--- config.mk ---
export PLATFORM = ihp-sg13g2
export DESIGN_NAME = ahbl_arbiter
export DESIGN_NICKNAME = d
export VERILOG_FILES = /design/src/rtl/ahbl_arbiter.sv
export SDC_FILE = /design/constraint.sdc
export NUM_CORES = 1
export LEC_CHECK = 0
export BUFFER_PORTS_ARGS = -buffer_cell sg13g2_buf_2
export CAP_MARGIN = 20
export CORE_AREA = 20 20 178 181
export DETAILED_ROUTE_END_ITERATION = 12
export DIE_AREA = 0 0 198 201
export MAX_ROUTING_LAYER = Metal4
export PLACE_DENSITY_LB_ADDON = 0.08
export SYNTH_ARGS = -nofsm -noshare
export SYNTH_HDL_FRONTEND = slang
export SYNTH_SLANG_ARGS = --single-unit
--- constraint.sdc ---
create_clock -name clk -period 3.1 [get_ports clk]
set_clock_uncertainty 0.15 [all_clocks]
set_input_delay 0.465 -clock clk [delete_from_list [all_inputs] [get_ports clk]]
set_output_delay 0.465 -clock clk [all_outputs]
set_load 0.05 [all_outputs]
--- src/rtl/ahbl_arbiter.sv ---
// AHB-lite N:1 fixed-priority arbiter (port 0 highest). Requests that lose arbitration or arrive
// during a downstream stall are parked in a per-port buffer while that master's data phase is held.
module ahbl_arbiter #(
  parameter int unsigned N_PORTS = 2,
  parameter int unsigned W_ADDR  = 32,
  parameter int unsigned W_DATA  = 32
) (
  input  logic                      clk,
  input  logic                      rst_n,

  input  logic [N_PORTS-1:0]        src_hready,
  output logic [N_PORTS-1:0]        src_hready_resp,
  output logic [N_PORTS-1:0]        src_hresp,
  output logic [N_PORTS-1:0]        src_hexokay,
  input  logic [N_PORTS*W_ADDR-1:0] src_haddr,
  input  logic [N_PORTS-1:0]        src_hwrite,
  input  logic [N_PORTS*2-1:0]      src_htrans,
  input  logic [N_PORTS*3-1:0]      src_hsize,
  input  logic [N_PORTS*3-1:0]      src_hburst,
  input  logic [N_PORTS*4-1:0]      src_hprot,
  input  logic [N_PORTS*4-1:0]      src_hmaster,
  input  logic [N_PORTS-1:0]        src_hmastlock,
  input  logic [N_PORTS-1:0]        src_hexcl,
  input  logic [N_PORTS*W_DATA-1:0] src_hwdata,
  output logic [N_PORTS*W_DATA-1:0] src_hrdata,

  output logic                      dst_hready,
  input  logic                      dst_hready_resp,
  input  logic                      dst_hresp,
  input  logic                      dst_hexokay,
  output logic [W_ADDR-1:0]         dst_haddr,
  output logic                      dst_hwrite,
  output logic [1:0]                dst_htrans,
  output logic [2:0]                dst_hsize,
  output logic [2:0]                dst_hburst,
  output logic [3:0]                dst_hprot,
  output logic [3:0]                dst_hmaster,
  output logic                      dst_hmastlock,
  output logic                      dst_hexcl,
  output logic [W_DATA-1:0]         dst_hwdata,
  input  logic [W_DATA-1:0]         dst_hrdata
);

  typedef struct packed {
    logic [W_ADDR-1:0] addr;
    logic              write;
    logic [2:0]        size;
    logic [3:0]        prot;
    logic [3:0]        master;
    logic              mastlock;
    logic              excl;
  } addr_t;

  addr_t              live_a [N_PORTS];
  addr_t              src_a  [N_PORTS];
  addr_t              buf_q  [N_PORTS];
  addr_t              buf_d  [N_PORTS];
  addr_t              sel_a;
  logic [N_PORTS-1:0] buf_valid_q, buf_valid_d;
  logic [N_PORTS-1:0] dphase_sel_q, dphase_sel_d;
  logic [N_PORTS-1:0] gnt_hold_q;
  logic               hold_q, hold_d;
  logic [N_PORTS-1:0] live, eff_req, gnt_lo, grant;
  logic               found;
  logic [N_PORTS-1:0] unused_htrans_lsb;
  logic               unused_burst;

  // BUSY (2'b01) is treated as IDLE, and bursts are flattened, so these bits are never consulted.
  assign unused_burst = ^src_hburst;

  always_comb begin
    for (int i = 0; i < N_PORTS; i++) begin
      live_a[i].addr     = src_haddr[i*W_ADDR +: W_ADDR];
      live_a[i].write    = src_hwrite[i];
      live_a[i].size     = src_hsize[i*3 +: 3];
      live_a[i].prot     = src_hprot[i*4 +: 4];
      live_a[i].master   = src_hmaster[i*4 +: 4];
      live_a[i].mastlock = src_hmastlock[i];
      live_a[i].excl     = src_hexcl[i];
      live[i]            = src_hready[i] & src_htrans[2*i+1] & ~buf_valid_q[i];
      unused_htrans_lsb[i] = src_htrans[2*i];
    end
  end

  always_comb begin
    for (int i = 0; i < N_PORTS; i++) begin
      src_a[i] = buf_valid_q[i] ? buf_q[i] : live_a[i];
    end
  end

  assign eff_req = buf_valid_q | live;

  always_comb begin
    gnt_lo = '0;
    found  = 1'b0;
    for (int i = 0; i < N_PORTS; i++) begin
      if (eff_req[i] && !found) begin
        gnt_lo[i] = 1'b1;
        found     = 1'b1;
      end
    end
  end

  // While a downstream wait state is pending the issued address must not change owner.
  assign grant = hold_q ? gnt_hold_q : gnt_lo;

  always_comb begin
    sel_a = '0;
    for (int i = 0; i < N_PORTS; i++) begin
      if (grant[i]) sel_a = addr_t'(sel_a | src_a[i]);
    end
  end

  assign dst_hready    = dst_hready_resp;
  assign dst_haddr     = sel_a.addr;
  assign dst_hwrite    = sel_a.write;
  assign dst_hsize     = sel_a.size;
  assign dst_hprot     = sel_a.prot;
  assign dst_hmaster   = sel_a.master;
  assign dst_hmastlock = sel_a.mastlock;
  assign dst_hexcl     = sel_a.excl;
  assign dst_htrans    = (|grant) ? 2'b10 : 2'b00;
  assign dst_hburst    = 3'b000;

  always_comb begin
    dst_hwdata = '0;
    for (int i = 0; i < N_PORTS; i++) begin
      if (dphase_sel_q[i]) dst_hwdata = dst_hwdata | src_hwdata[i*W_DATA +: W_DATA];
    end
  end

  always_comb begin
    for (int i = 0; i < N_PORTS; i++) begin
      src_hready_resp[i]            = buf_valid_q[i] ? 1'b0 :
                                      dphase_sel_q[i] ? dst_hready_resp : 1'b1;
      src_hresp[i]                  = dphase_sel_q[i] & dst_hresp;
      src_hexokay[i]                = dphase_sel_q[i] & dst_hexokay;
      src_hrdata[i*W_DATA +: W_DATA] = dst_hrdata;
    end
  end

  always_comb begin
    buf_valid_d  = buf_valid_q;
    dphase_sel_d = dphase_sel_q;
    buf_d        = buf_q;
    hold_d       = dst_htrans[1] & ~dst_hready;
    if (dst_hready) dphase_sel_d = grant;
    for (int i = 0; i < N_PORTS; i++) begin
      if (grant[i] && dst_hready) begin
        buf_valid_d[i] = 1'b0;
      end else if (live[i]) begin
        buf_valid_d[i] = 1'b1;
        buf_d[i]       = live_a[i];
      end
    end
  end

  always_ff @(posedge clk or negedge rst_n) begin
    if (!rst_n) begin
      buf_valid_q  <= '0;
      dphase_sel_q <= '0;
      gnt_hold_q   <= '0;
      hold_q       <= 1'b0;
      for (int i = 0; i < N_PORTS; i++) buf_q[i] <= '0;
    end else begin
      buf_valid_q  <= buf_valid_d;
      dphase_sel_q <= dphase_sel_d;
      gnt_hold_q   <= grant;
      hold_q       <= hold_d;
      for (int i = 0; i < N_PORTS; i++) buf_q[i] <= buf_d[i];
    end
  end

endmodule
==> results of run 1 <==
==> registers in the layout, summed over array words and instances (netlist names) <==
register / flops
buf_q: 92
buf_valid_q: 2
dphase_sel_q: 2
gnt_hold_q: 2
hold_q: 1
==> worst max-delay path, cell delays in order, from the launching register on <==
cell and delay (ns):
dfrbpq_1 0.30, a21oi_2 0.08, and2_2 0.12, or2_2 0.16, inv_4 0.05, buf_1 0.18, buf_1 0.13, buf_1 0.15
nand2_1 0.08, o21ai_1 0.06, buf_2 0.18
==> where the power goes <==
group	total [mW]	switching, mW	internal (mW)
clock network	1.17	0.388	0.785
registers	2.60	0.173	2.43
logic	2.13	1.29	0.840
total	5.90	1.85	4.05
==> per-stage QoR <==
step / instances / hold WS, ns / area [um2] / util, %
2_1_floorplan: 637 / 0.1474 / 11030 / -
5_1_grt: 876 / 0.1754 / 13440 / 55.09
4_1_cts: 876 / 0.1684 / 13440 / 55.09
6_report: 876 / 0.1645 / 13440 / 55.09
3_3_place_gp: 846 / 0.1574 / 12620 / 51.73
3_5_place_dp: 846 / 0.1587 / 12620 / 51.73
==> cells in the final DEF, fill, tap and decap left out, drive strengths merged <==
cell type and instances:
a21oi 54, or2 1, mux2 138, nand2 47, nand3 1, nand3b 1, nand2b 1, dfrbpq 99
nand4 1, inv 51, a22oi 33, nor2 2, a21o 3, o21ai 46, buf 341, and2 51
nor2b 2, tielo 4
==> routing by layer <==
metal | global-route usage [%] | up-vias | routed length, um
Metal5 | - | - | 0
Metal3 | 15.14 | 91 | 13050
Metal2 | 20.95 | 2318 | 13620
Metal1 | - | 2636 | -
Metal4 | 0.2845 | 0 | 326
==> cell families (layout without fill, tap and decap cells) <==
group / after synthesis / in the layout / synth area share [%]
AO/OA/AOI/OAI: 136 / 136 / 11.91
buffers and inverters: 153 / 392 / 13.09
flip-flops: 99 / 99 / 44.08
multiplexers: 138 / 138 / 22.76
other: 1 / 4 / 0.06596
AND/OR/NAND/NOR: 107 / 107 / 8.097
==> worst min-delay path by stage <==
stage | slack (ns) | cells after the start | endpoint | from
2_1_floorplan | 0.15 | 2 | buf_valid_q[1] | buf_valid_q[1]
3_3_place_gp | 0.16 | 1 | buf_q[21] | buf_q[21]
3_5_place_dp | 0.16 | 1 | buf_q[2] | buf_q[2]
4_1_cts | 0.17 | 1 | buf_q[31] | buf_q[31]
5_1_grt | 0.18 | 1 | buf_q[41] | buf_q[41]
6_report | 0.16 | 1 | buf_q[25] | buf_q[25]
==> final cells by class <==
class	count	area share, %
sequential	99	36.08
clock buffer	17	5.574
multi-input combinational	381	35.01
clock inverter	13	0.5264
timing repair buffer	324	21.01
inverter	38	1.579
tie	4	0.2160
==> results, run 1 <==
- Once the clock tree was built, the setup fixing pass inserted 0 buffers.
- After synthesis, the cell types taking the most area are dfrbpq_1 44%, mux2_1 23%, buf_1 5.7%.
- The via count of the first global-routing pass is 5687.
- The number of antenna violations at the first check in global routing is 0.
- The worst path uses roughly 77% of the clock period.
- The count of antenna-violating nets left after detailed routing is 0.
- The synthesized design contains 99 register bits.
- The synthesis warning total is 1.
- The aggregate routed wire length is 27000 um.
- The effective utilization at floorplan is a little under half.
- The chip width is 198 um.
- At the later pin of the worst-skew pair, clock insertion delay measures 0.29 ns.
- The total of endpoints with negative setup slack in the final report is 0.
- Post-CTS repair changed the size of 0 cells.
- Dividing the synthesized area by the synthesized cell count gives about 17 um2.
- For this run the aggregate overflow at the end of global routing stands at 0.
- The first-pass GRT wire length is 39950 um.
- The first element of the critical path is buf_valid_q[0].
- The run finished, with violations left.
- The checks that failed: max-fanout violations.
- TritonCTS created 17 clock buffers.
- The synthesized design spends more area on one cell type than any other, namely dfrbpq_1.
- The first detailed-routing pass ran for 4 iterations.
- The relative slew slack is 79.26%.
- The estimated wirelength of the detail-placed design is 22400 um.
- The detailed router's first-iteration violation count is between 150 and 200.
- The number of library cell types mapped by synthesis is 26.
- The wire length per cell is 30.82 um.
- The final route contains a little over 5000 vias.
- The clock transition at the registers of the reported paths is about 0.03 ns.
- The end point of the critical path is dst_haddr[9].
- Of all nets on the critical path, the largest fanout is 8.
- The leakage power total is 778.1 nW.
- Synthesis produced a netlist whose cell count is 634.
- The die covers ~0.040 mm2.
- The number of endpoints with negative hold slack in the final report is 0.
- The worst path in the final design needs a cycle of 2.393 ns, including I/O delays and setup.
- Power spread over the standard cell area amounts to 439.2 mW/mm2.
- The storage element area is roughly 0.0048 mm2.
- Setup slack on the critical path of the routed design comes to about 0.71 ns.
- Input and output buffers added on the ports amount to 250.
- OpenSTA, run right after detailed placement, puts the worst setup slack at roughly 0.76 ns.
- The number of inserted diodes is 0.
- For this run, the top clock speed supported by timing is 417.8 MHz.
- The most frequent cell after synthesis is mux2_1.
- The worst path required time is 2.48 ns.
- The total number of H-tree levels is 4.
- The number of well taps is 0.
- In the routed design, unresolved DRC markers number 0.
- Of the post-synthesis cell area, the dominant cell type holds 44.08%.
- Across the run, the number of max-cap violations was 0.
- The total number of placement rows is 41.
- The critical path capture point type is a primary output.
- The pin count of the biggest net entering global routing is 17.
- From synthesis to final layout, the design area changed by 22.16%.
- After synthesis, flip-flops and latches occupy 44.08% of the total area.
- The prevailing post-synth register cell is dfrbpq_1.
- In the final layout, the multi-input gates occupy 0.004707 mm2.
- Counting instances in the post-synthesis netlist gives the leading cell types as 138 x mux2_1, 99 x dfrbpq_1, 86 x buf_1.
- The path type of the worst setup path is reg2out.
- In this run the clock root is driven by a buf_8.
- The capture point of the worst reg-to-reg path is buf_q[83].
- The TritonCTS sink count is between 90 and 100.
- The worst-case IR drop observed on VDD is 3.680 mV.
- The final max-slew violation count is 0.
- The accumulated negative setup slack is 0 ns.
- The die is 201 um tall.
- The design draws 5.904 mW.
- The longest clock path from root to sink contains 2 buffers.
- TritonCTS built the clock tree.
- The global placer's final weighted congestion is 0.7904.
- The number of buffers inserted by hold repair at cts is 0.
- The fraction of layout cells with a size suffix above 1 is between 30% and 40%.
- The transition time of the tightest slew-check pin is 0.5201 ns.
- The I/O pin count is 359.
- The cell area that synthesis handed to floorplanning was between 0.01 and 0.015 mm2.
- The logic depth of the worst register-to-register path is 5.
- The max-fanout violation count is 1.
- The type of the most critical hold path is reg2reg.
- Global routing used 12.41% of the available tracks across all layers.
- In this run the critical register-to-register path is launched from buf_valid_q[0].
- The type of origin of the critical path is a flop.
- Setup repair after global routing left no endpoint under its margin.
- At the end of the flow, the number of nets in the layout was 1070.
- In the routed layout, each cell is associated on average with a via count of 5.759.
- The core footprint is 0.02440 mm2.
- The count of filler cells inserted in the layout is 1363.
- The minimum setup slack among reg-to-reg paths is 1.23 ns.
- At the worst endpoint, the arrival time is 1.78 ns.
No activity file was read; power rests on OpenSTA's default activity.
==> run 2, diff against run 1 <==
clock period = 2.4 ns   (was 3.1 ns; I/O delays follow)
==> run 2 against run 1 <==
  * The flow still finishes with violations (max-fanout violations)
  * Power is 29% higher
  * Die area unchanged
  * Non-clock buffer count up 10
  * Worst setup slack got worse by 0.42 ns
  * Core utilization grew 0.27 points
  * Combinational power increased by 29%
  * Design area increased by 0.49%
  * Clock-buffer cell count is the same
  * Cell count is 1.1% higher
  * Wire length fell by 0.34%
  * Global-route usage down 0.052 points
  * Largest cell class unchanged
  * Highest routed layer unchanged
==> results, run 2 (synthesis results as in run 1) <==
- The run finished, with violations left.
- The checks that failed: max-fanout violations.
- Based on the critical path, the design can be clocked at up to 472.7 MHz.
- The TritonCTS sink count is 99.
- The fraction of layout cells with a size suffix above 1 is 31.15%.
- The number of endpoints with negative hold slack in the final report came to 0.
- The number of hold buffers added after CTS was 0.
- Detailed routing inserted a total of 5075 vias.
- Setup repair after global routing left no endpoint under its margin.
- Routability-driven placement finished with a final weighted congestion of 0.7920.
- The share of the clock period used by the worst path is around nine tenths.
- In this run, the number of DRC markers left after iteration 0 of detailed routing was 175.
- After detailed placement, the total cell area comes to 0.01269 mm2.
- At the worst endpoint, the arrival time is 1.61 ns.
- The worst-skew pair later-pin latency is 0.31 ns.
- The number of antenna diodes in the final layout is 0.
- The core footprint is 0.02440 mm2.
- The most common cell after layout, fill and taps aside is buf_2.
- The flip-flop count of the largest register after layout is 92.
- After routing the design area is ~0.014 mm2.
- The total power of the final layout is between 7 and 8 mW.
- The number of antenna violations at the first check in global routing is 0.
- After clock tree synthesis, the repair step resized 0 gates.
- Leaving out fill and tap cells, the most frequent cells in the layout are 252 x buf_2, 138 x mux2_1, 98 x dfrbpq_1.
- Measured along the x axis, the die boundary spans roughly 200 um.
- Among all stages on the critical path, the largest delay is contributed by dfrbpq_2.
- The count of input and output buffers is 250.
- The total of endpoints with negative setup slack in the final report is 0.
- The leakage power total is 777.3 nW.
- Across the run, the number of max-cap violations was 0.
- Global routing used 0.2845% of the available Metal4 tracks.
- The power per unit of standard cell area is between 500 and 600 mW/mm2.
- The detailed-route vias per instance is 5.728.
- The post-CTS setup buffer count is 0.
- The max-fanout violation count came to 1.
- For this configuration, the core starts out at a cell density of 45.10%.
- The pin count of the biggest net entering global routing is 17.
- OpenSTA, run right after detailed placement, puts the worst setup slack at 0.3967 ns.
- The worst path required time is 1.89 ns.
- The clock transition at the registers of the reported paths is 0.03 ns.
- The clock passes through at most 2 buffers.
- The first global-routing pass estimated 39720 um of wire.
- The register with the most flip-flops is buf_q.
- The H-tree generated during clock tree synthesis spans 4 levels.
- The maximum cell stage delay along the critical path is 0.25 ns.
- The type of the most critical hold path is in2reg.
- STA classifies the critical path startpoint as a flop.
- The estimated wirelength of the detail-placed design is 22260 um.
- The total DRC errors in the routed layout is 0.
- At the pin with the least slew margin, the transition time is 0.2527 ns.
- The post-layout worst setup margin is 0.2844 ns.
- The total grt overflow is 0.
- IR analysis of the VDD net gives a maximum drop of 7.240 mV.
- In the global route stage, overall resource usage came out at between 10% and 20%.
- Detailed routing placed a total of 13090 um of wire on Metal3.
- The final net count is 1080.
- The buffers plus inverters on the worst setup path is 4.
- The kind of cell with the highest combined delay on the critical path is buffers and inverters.
- The most utilized layer in the global route result is Metal2.
- In the final routing, the length of wire on Metal2 measures 13400 um.
- The number of CTS-inserted buffers is 17.
- The detailed-routed wire length on Metal4 is 416 um.
- The die covers 0.03980 mm2.
- Dividing the detail-routed wire length by the instance count gives 30.37 um.
- The tree is rooted in a buf_8.
- The CTS tree is built.
- Tap insertion was completed with 0 tapcells.
- Global routing used 20.79% of the available Metal2 tracks.
- The critical path is of the reg2out type.
- The overall die height is roughly 200 um.
- The critical path capture point type is a primary output.
- For the finished layout, the period the worst path requires is 2.116 ns.
- Measured against its own limit, the worst slew margin works out to 89.92%.
- The final max-slew violation count is 0.
- The total number of placement rows is 41.
- The accumulated negative setup slack is 0 ns.
- The count of filler cells inserted in the layout is ~1400.
- Global routing used 15.14% of the available Metal3 tracks.
- The first detailed-routing pass took 4 iterations.
- The count of antenna-violating nets left after detailed routing is 0.
- The aggregate routed wire length is 26910 um.
- The largest driver fanout on the critical path is 8.
- The via count of the first global-routing pass is 5643.
- The critical path goes through a21oi_2, and2_2, or2_2, inv_4, buf_4, buf_1, nand2_1, o21ai_1, buf_2.
- The post-synthesis to final-layout area growth is 22.75%.
- 359 I/O pins were placed.
==> run 2: changes by cell type in the layout (fill, tap and decap cells not counted), sizes merged <==
cell and change:
buf +10
==> run 2: through the flow <==
stage | cells | hold slack (ns) | utilization (%)
6_report | 886 | 0.09549 | 55.36
5_1_grt | 886 | 0.03465 | 55.36
3_5_place_dp | 856 | 0.1589 | 51.99
2_1_floorplan | 637 | 0.1474 | -
4_1_cts | 886 | 0.08425 | 55.35
3_3_place_gp | 856 | 0.1575 | 51.99
==> run 2: report_power, final <==
part	internal (mW)	switching, mW
sequential	3.14	0.220
combinational	1.09	1.67
clock	1.01	0.514
total	5.24	2.40
==> run 2: routing by layer <==
| metal | up-vias | part of all wire [%] |
|---|---|---|
| Metal2 | 2313 | 50 |
| Metal5 | - | 0 |
| Metal3 | 92 | 49 |
| Metal4 | 0 | 1.5 |
| Metal1 | 2670 | - |
==> run 2: final cells by class <==
cell class | count | area, um2 | area share (%)
multi-input combinational | 381 | 4707 | 34.84
timing repair buffer | 334 | 2889 | 21.38
tie | 4 | 29.03 | 0.2149
clock buffer | 17 | 749.3 | 5.547
inverter | 38 | 212.3 | 1.572
sequential | 99 | 4852 | 35.92
clock inverter | 13 | 70.76 | 0.5238
==> run 2: final timing paths <==
check                               start       endpoint  slack, ns  cells past startpoint
setup / recovery           buf_valid_q[0]  dst_haddr[16]       0.28                      9
setup reg to reg           buf_valid_q[1]      buf_q[13]       0.79                      6
max in group asynchronous           rst_n      buf_q[33]       1.33                      4
hold / removal              src_hwrite[0]      buf_q[59]        0.1                      2
hold reg to reg                 buf_q[28]      buf_q[28]       0.16                      1
min in group asynchronous           rst_n      buf_q[24]       0.16                      1
==> run 2: worst register-to-register path: cells and delay by family, from the launching register on <==
family	cells	stage delay, ns
buffers and inverters	3	0.53
flip-flops	1	0.24
AO/OA/AOI/OAI	1	0.24
multiplexers	1	0.17
AND/OR/NAND/NOR	1	0.16
==> run 3, diff against run 2 <==
CORE_AREA = 20 20 208 155   (was 20 20 178 181)
DIE_AREA = 0 0 228 175   (was 0 0 198 201)
==> run 3 against run 2 <==
  * Critical endpoint is now dst_haddr[9]
  * Core utilization down 0.78 points
  * Power rose by 0.56%
  * Sequential share of layout area shrank 0.13 points
  * Worst setup slack worse by 0.0092 ns
  * Hold slack better by 0.012 ns
  * The flow still finishes with violations (max-fanout violations)
  * Clock power barely moved
  * Design area grew 0.34%
  * First-iteration DRC count rose by 24%
  * Critical path type unchanged
  * Combinational power increased by 1%
==> results, run 3 (synthesis results as in run 1) <==
- The run finished, with violations left.
- The final reports fail on max-fanout violations.
- The cell count after placement is 857.
- The instance count along the most critical hold path is 2.
- Timing would allow up to 470.6 MHz.
- The number of endpoints with negative hold slack in the final report is 0.
- In this run, CTS created clock tree buffers numbering 17.
- The detailed-router iteration count before antenna repair is 4.
- After floorplanning, the core was divided into 35 placement rows.
- Detailed placement finished with a half-perimeter wire length of 24290 um.
- The design draws 7.679 mW.
- The number of antenna violations at the first check in global routing came to 0.
- The first-pass GRT wire length is around 42000 um.
- The number of buffers and inverters on the critical path is 4.
- The net count of the finished layout is 1081.
- The repair_antennas step left the layout with diodes totalling 0.
- Setup repair after global routing left no endpoint under its margin.
- The detailed router's first-iteration violation count is 217.
- The routed design has 29200 um of wire.
- By instance count, the cell type seen most on the critical path is buf_1.
- The worst path required time is approximately 1.9 ns.
- The worst path needs 2.125 ns of the cycle, external delays included.
- In this run the worst path has a maximum fanout of 8.
- The via count of the first global-routing pass is ~5600.
- The register with the most flip-flops is buf_q.
- The startpoint of the tightest hold check path is dst_hready_resp.
- CTS built an H-tree with a depth of 4.
- The path type of the worst setup path is reg2out.
- In this run, post-CTS hold repair placed 0 buffers.
- The max-fanout violation count is 1.
- The library cell contributing the largest single delay on the critical path is dfrbpq_1.
- The fraction of layout cells with a size suffix above 1 is 32.24%.
- Max-cap violations in this run came to 0.
- After detailed routing, the number of remaining DRC violations is 0.
- The overall die height is 175 um.
- Input and output buffers added on the ports amount to 250.
- The pin count of the biggest net entering global routing is 17.
- The finished layout holds between 800 and 900 standard cells, fillers aside.
- The TritonCTS sink count is 99.
- At the end of routability-driven placement, the weighted congestion stood at just under 0.8.
- The number of cells upsized or downsized after cts is 0.
- Global routing finished with a remaining overflow of 0.
- The most common cell after layout, fill and taps aside is buf_2.
- The maximum number of buffers from clock root to sink is 2.
- After clock tree synthesis, the clock-pin slew on the worst setup and hold paths is 0.03 ns.
- STA classifies the critical path startpoint as a flop.
- The wire length per cell is roughly 33 um.
- For this block, the via count after detailed routing is 5251.
- Broken down by cell family, the worst path's largest delay share belongs to buffers and inverters.
- For the worst setup path, the data arrival time is 1.61 ns.
- The maximum vdd ir drop is approximately 9.4 mV.
- The detailed-route vias per instance is 5.920.
- The floorplan step set the die width to about 230 um.
- Relative to the synthesized area, the layout overhead comes to 23.17%.
- The core footprint is between 0.02 and 0.025 mm2.
- The largest single stage delay on the critical path is 0.26 ns.
- The number of setup buffers added after CTS is 0.
- Setup violations remaining at the end of the flow were counted as 0.
- The die covers 0.03990 mm2.
- The critical path capture point type is a primary output.
- For this design the top-level I/O count stands at ~360.
- The global-route usage over all layers is 12.99%.
- The minimum setup slack among reg-to-reg paths is about 0.71 ns.
- At the later pin of the worst-skew pair, clock insertion delay measures 0.29 ns.
- The critical register-to-register path startpoint is buf_valid_q[0].
- The worst register-to-register path ends at buf_q[64].
- The final max-slew violation count is 0.
- The flip-flop count of the largest register after layout is 92.
- TritonCTS built the clock tree.
- The sink of the worst hold path is buf_valid_q[0].
- The number of well taps is 0.
- After layout, the worst path uses 88.53% of the clock period.
- The power per unit of standard cell area is about 570 mW/mm2.
- Leaving out fill and tap cells, the most frequent cells in the layout are 261 x buf_2, 138 x mux2_1, 99 x dfrbpq_1.
- Walking the worst path, the cells encountered are inv_1, buf_1, buf_1, a21oi_1, o21ai_1, buf_2.
- The transition time of the tightest slew-check pin is 0.3326 ns.
- For the worst flop-to-flop path, the logic depth is 6.
- The leakage power total is approximately 800 nW.
- The count of antenna-violating nets left after detailed routing is 0.
- Summed over all failing endpoints, the final setup total negative slack is 0 ns.
- The relative slew slack is between 80 and 90%.
- The path class of the tightest hold or removal check is in2reg.
- The cell at the root of the clock tree is buf_8.
- The effective utilization at floorplan is 44.32%.
-- run 3: cell types whose count changed in the layout (fill, tap and decap cells not counted) --
cell / change
buf_8: +1
buf_4: +1
buf_1: -10
dfrbpq_1: +1
buf_2: +9
dfrbpq_2: -1
-- run 3: final cells by class --
type / count / area [um2]
clock inverter: 13 / 70.76
tie: 4 / 29.03
inverter: 38 / 212.3
timing repair buffer: 335 / 2936
sequential: 99 / 4850
multi-input combinational: 381 / 4707
fill: 1382 / 11280
clock buffer: 17 / 749.3
-- run 3: worst max path at each step --
stage | to | cells after the start | slack (ns) | startpoint
2_1_floorplan | dst_haddr[0] | 6 | 0.69 | src_htrans[1]
3_3_place_gp | dst_haddr[20] | 8 | 0.42 | src_hready[0]
3_5_place_dp | dst_haddr[14] | 8 | 0.41 | src_hready[0]
4_1_cts | dst_haddr[4] | 7 | 0.23 | buf_valid_q[1]
5_1_grt | dst_haddr[4] | 7 | 0.12 | buf_valid_q[1]
6_report | dst_haddr[9] | 6 | 0.28 | buf_valid_q[1]
-- run 3: worst register-to-register path, stage by stage (launching register included) --
cell	delay (ns)
dfrbpq_1	0.19
buf_1	0.18
nand3b_1	0.15
a21oi_1	0.28
buf_2	0.24
buf_2	0.19
mux2_1	0.19
-- run 3: per-layer routing --
layer / wire, um / share of wire, % / vias to the layer above / GRT usage, %
Metal1: - / - / 2665 / -
Metal2: 14640 / 50 / 2443 / 22.44
Metal3: 13570 / 46 / 143 / 15.34
Metal4: 985 / 3.4 / 0 / 0.5393
Metal5: 0 / 0 / - / -
-- run 3: stage by stage --
stage / setup WS, ns / area, um2 / hold WS (ns) / util (%)
floorplan: 0.6916 / 11030 / 0.1474 / -
global placement: 0.4201 / 12730 / 0.1401 / 51.28
detailed placement: 0.4062 / 12730 / 0.1448 / 51.28
CTS: 0.2265 / 13550 / 0.08962 / 54.59
global route: 0.1183 / 13550 / 0.08059 / 54.59
finish: 0.2752 / 13550 / 0.1075 / 54.59
-- run 3: report_power, final --
group          internal [mW]  switching [mW]
combinational           1.10            1.69
clock                   1.01           0.516
sequential              3.14           0.223
total                   5.25            2.43
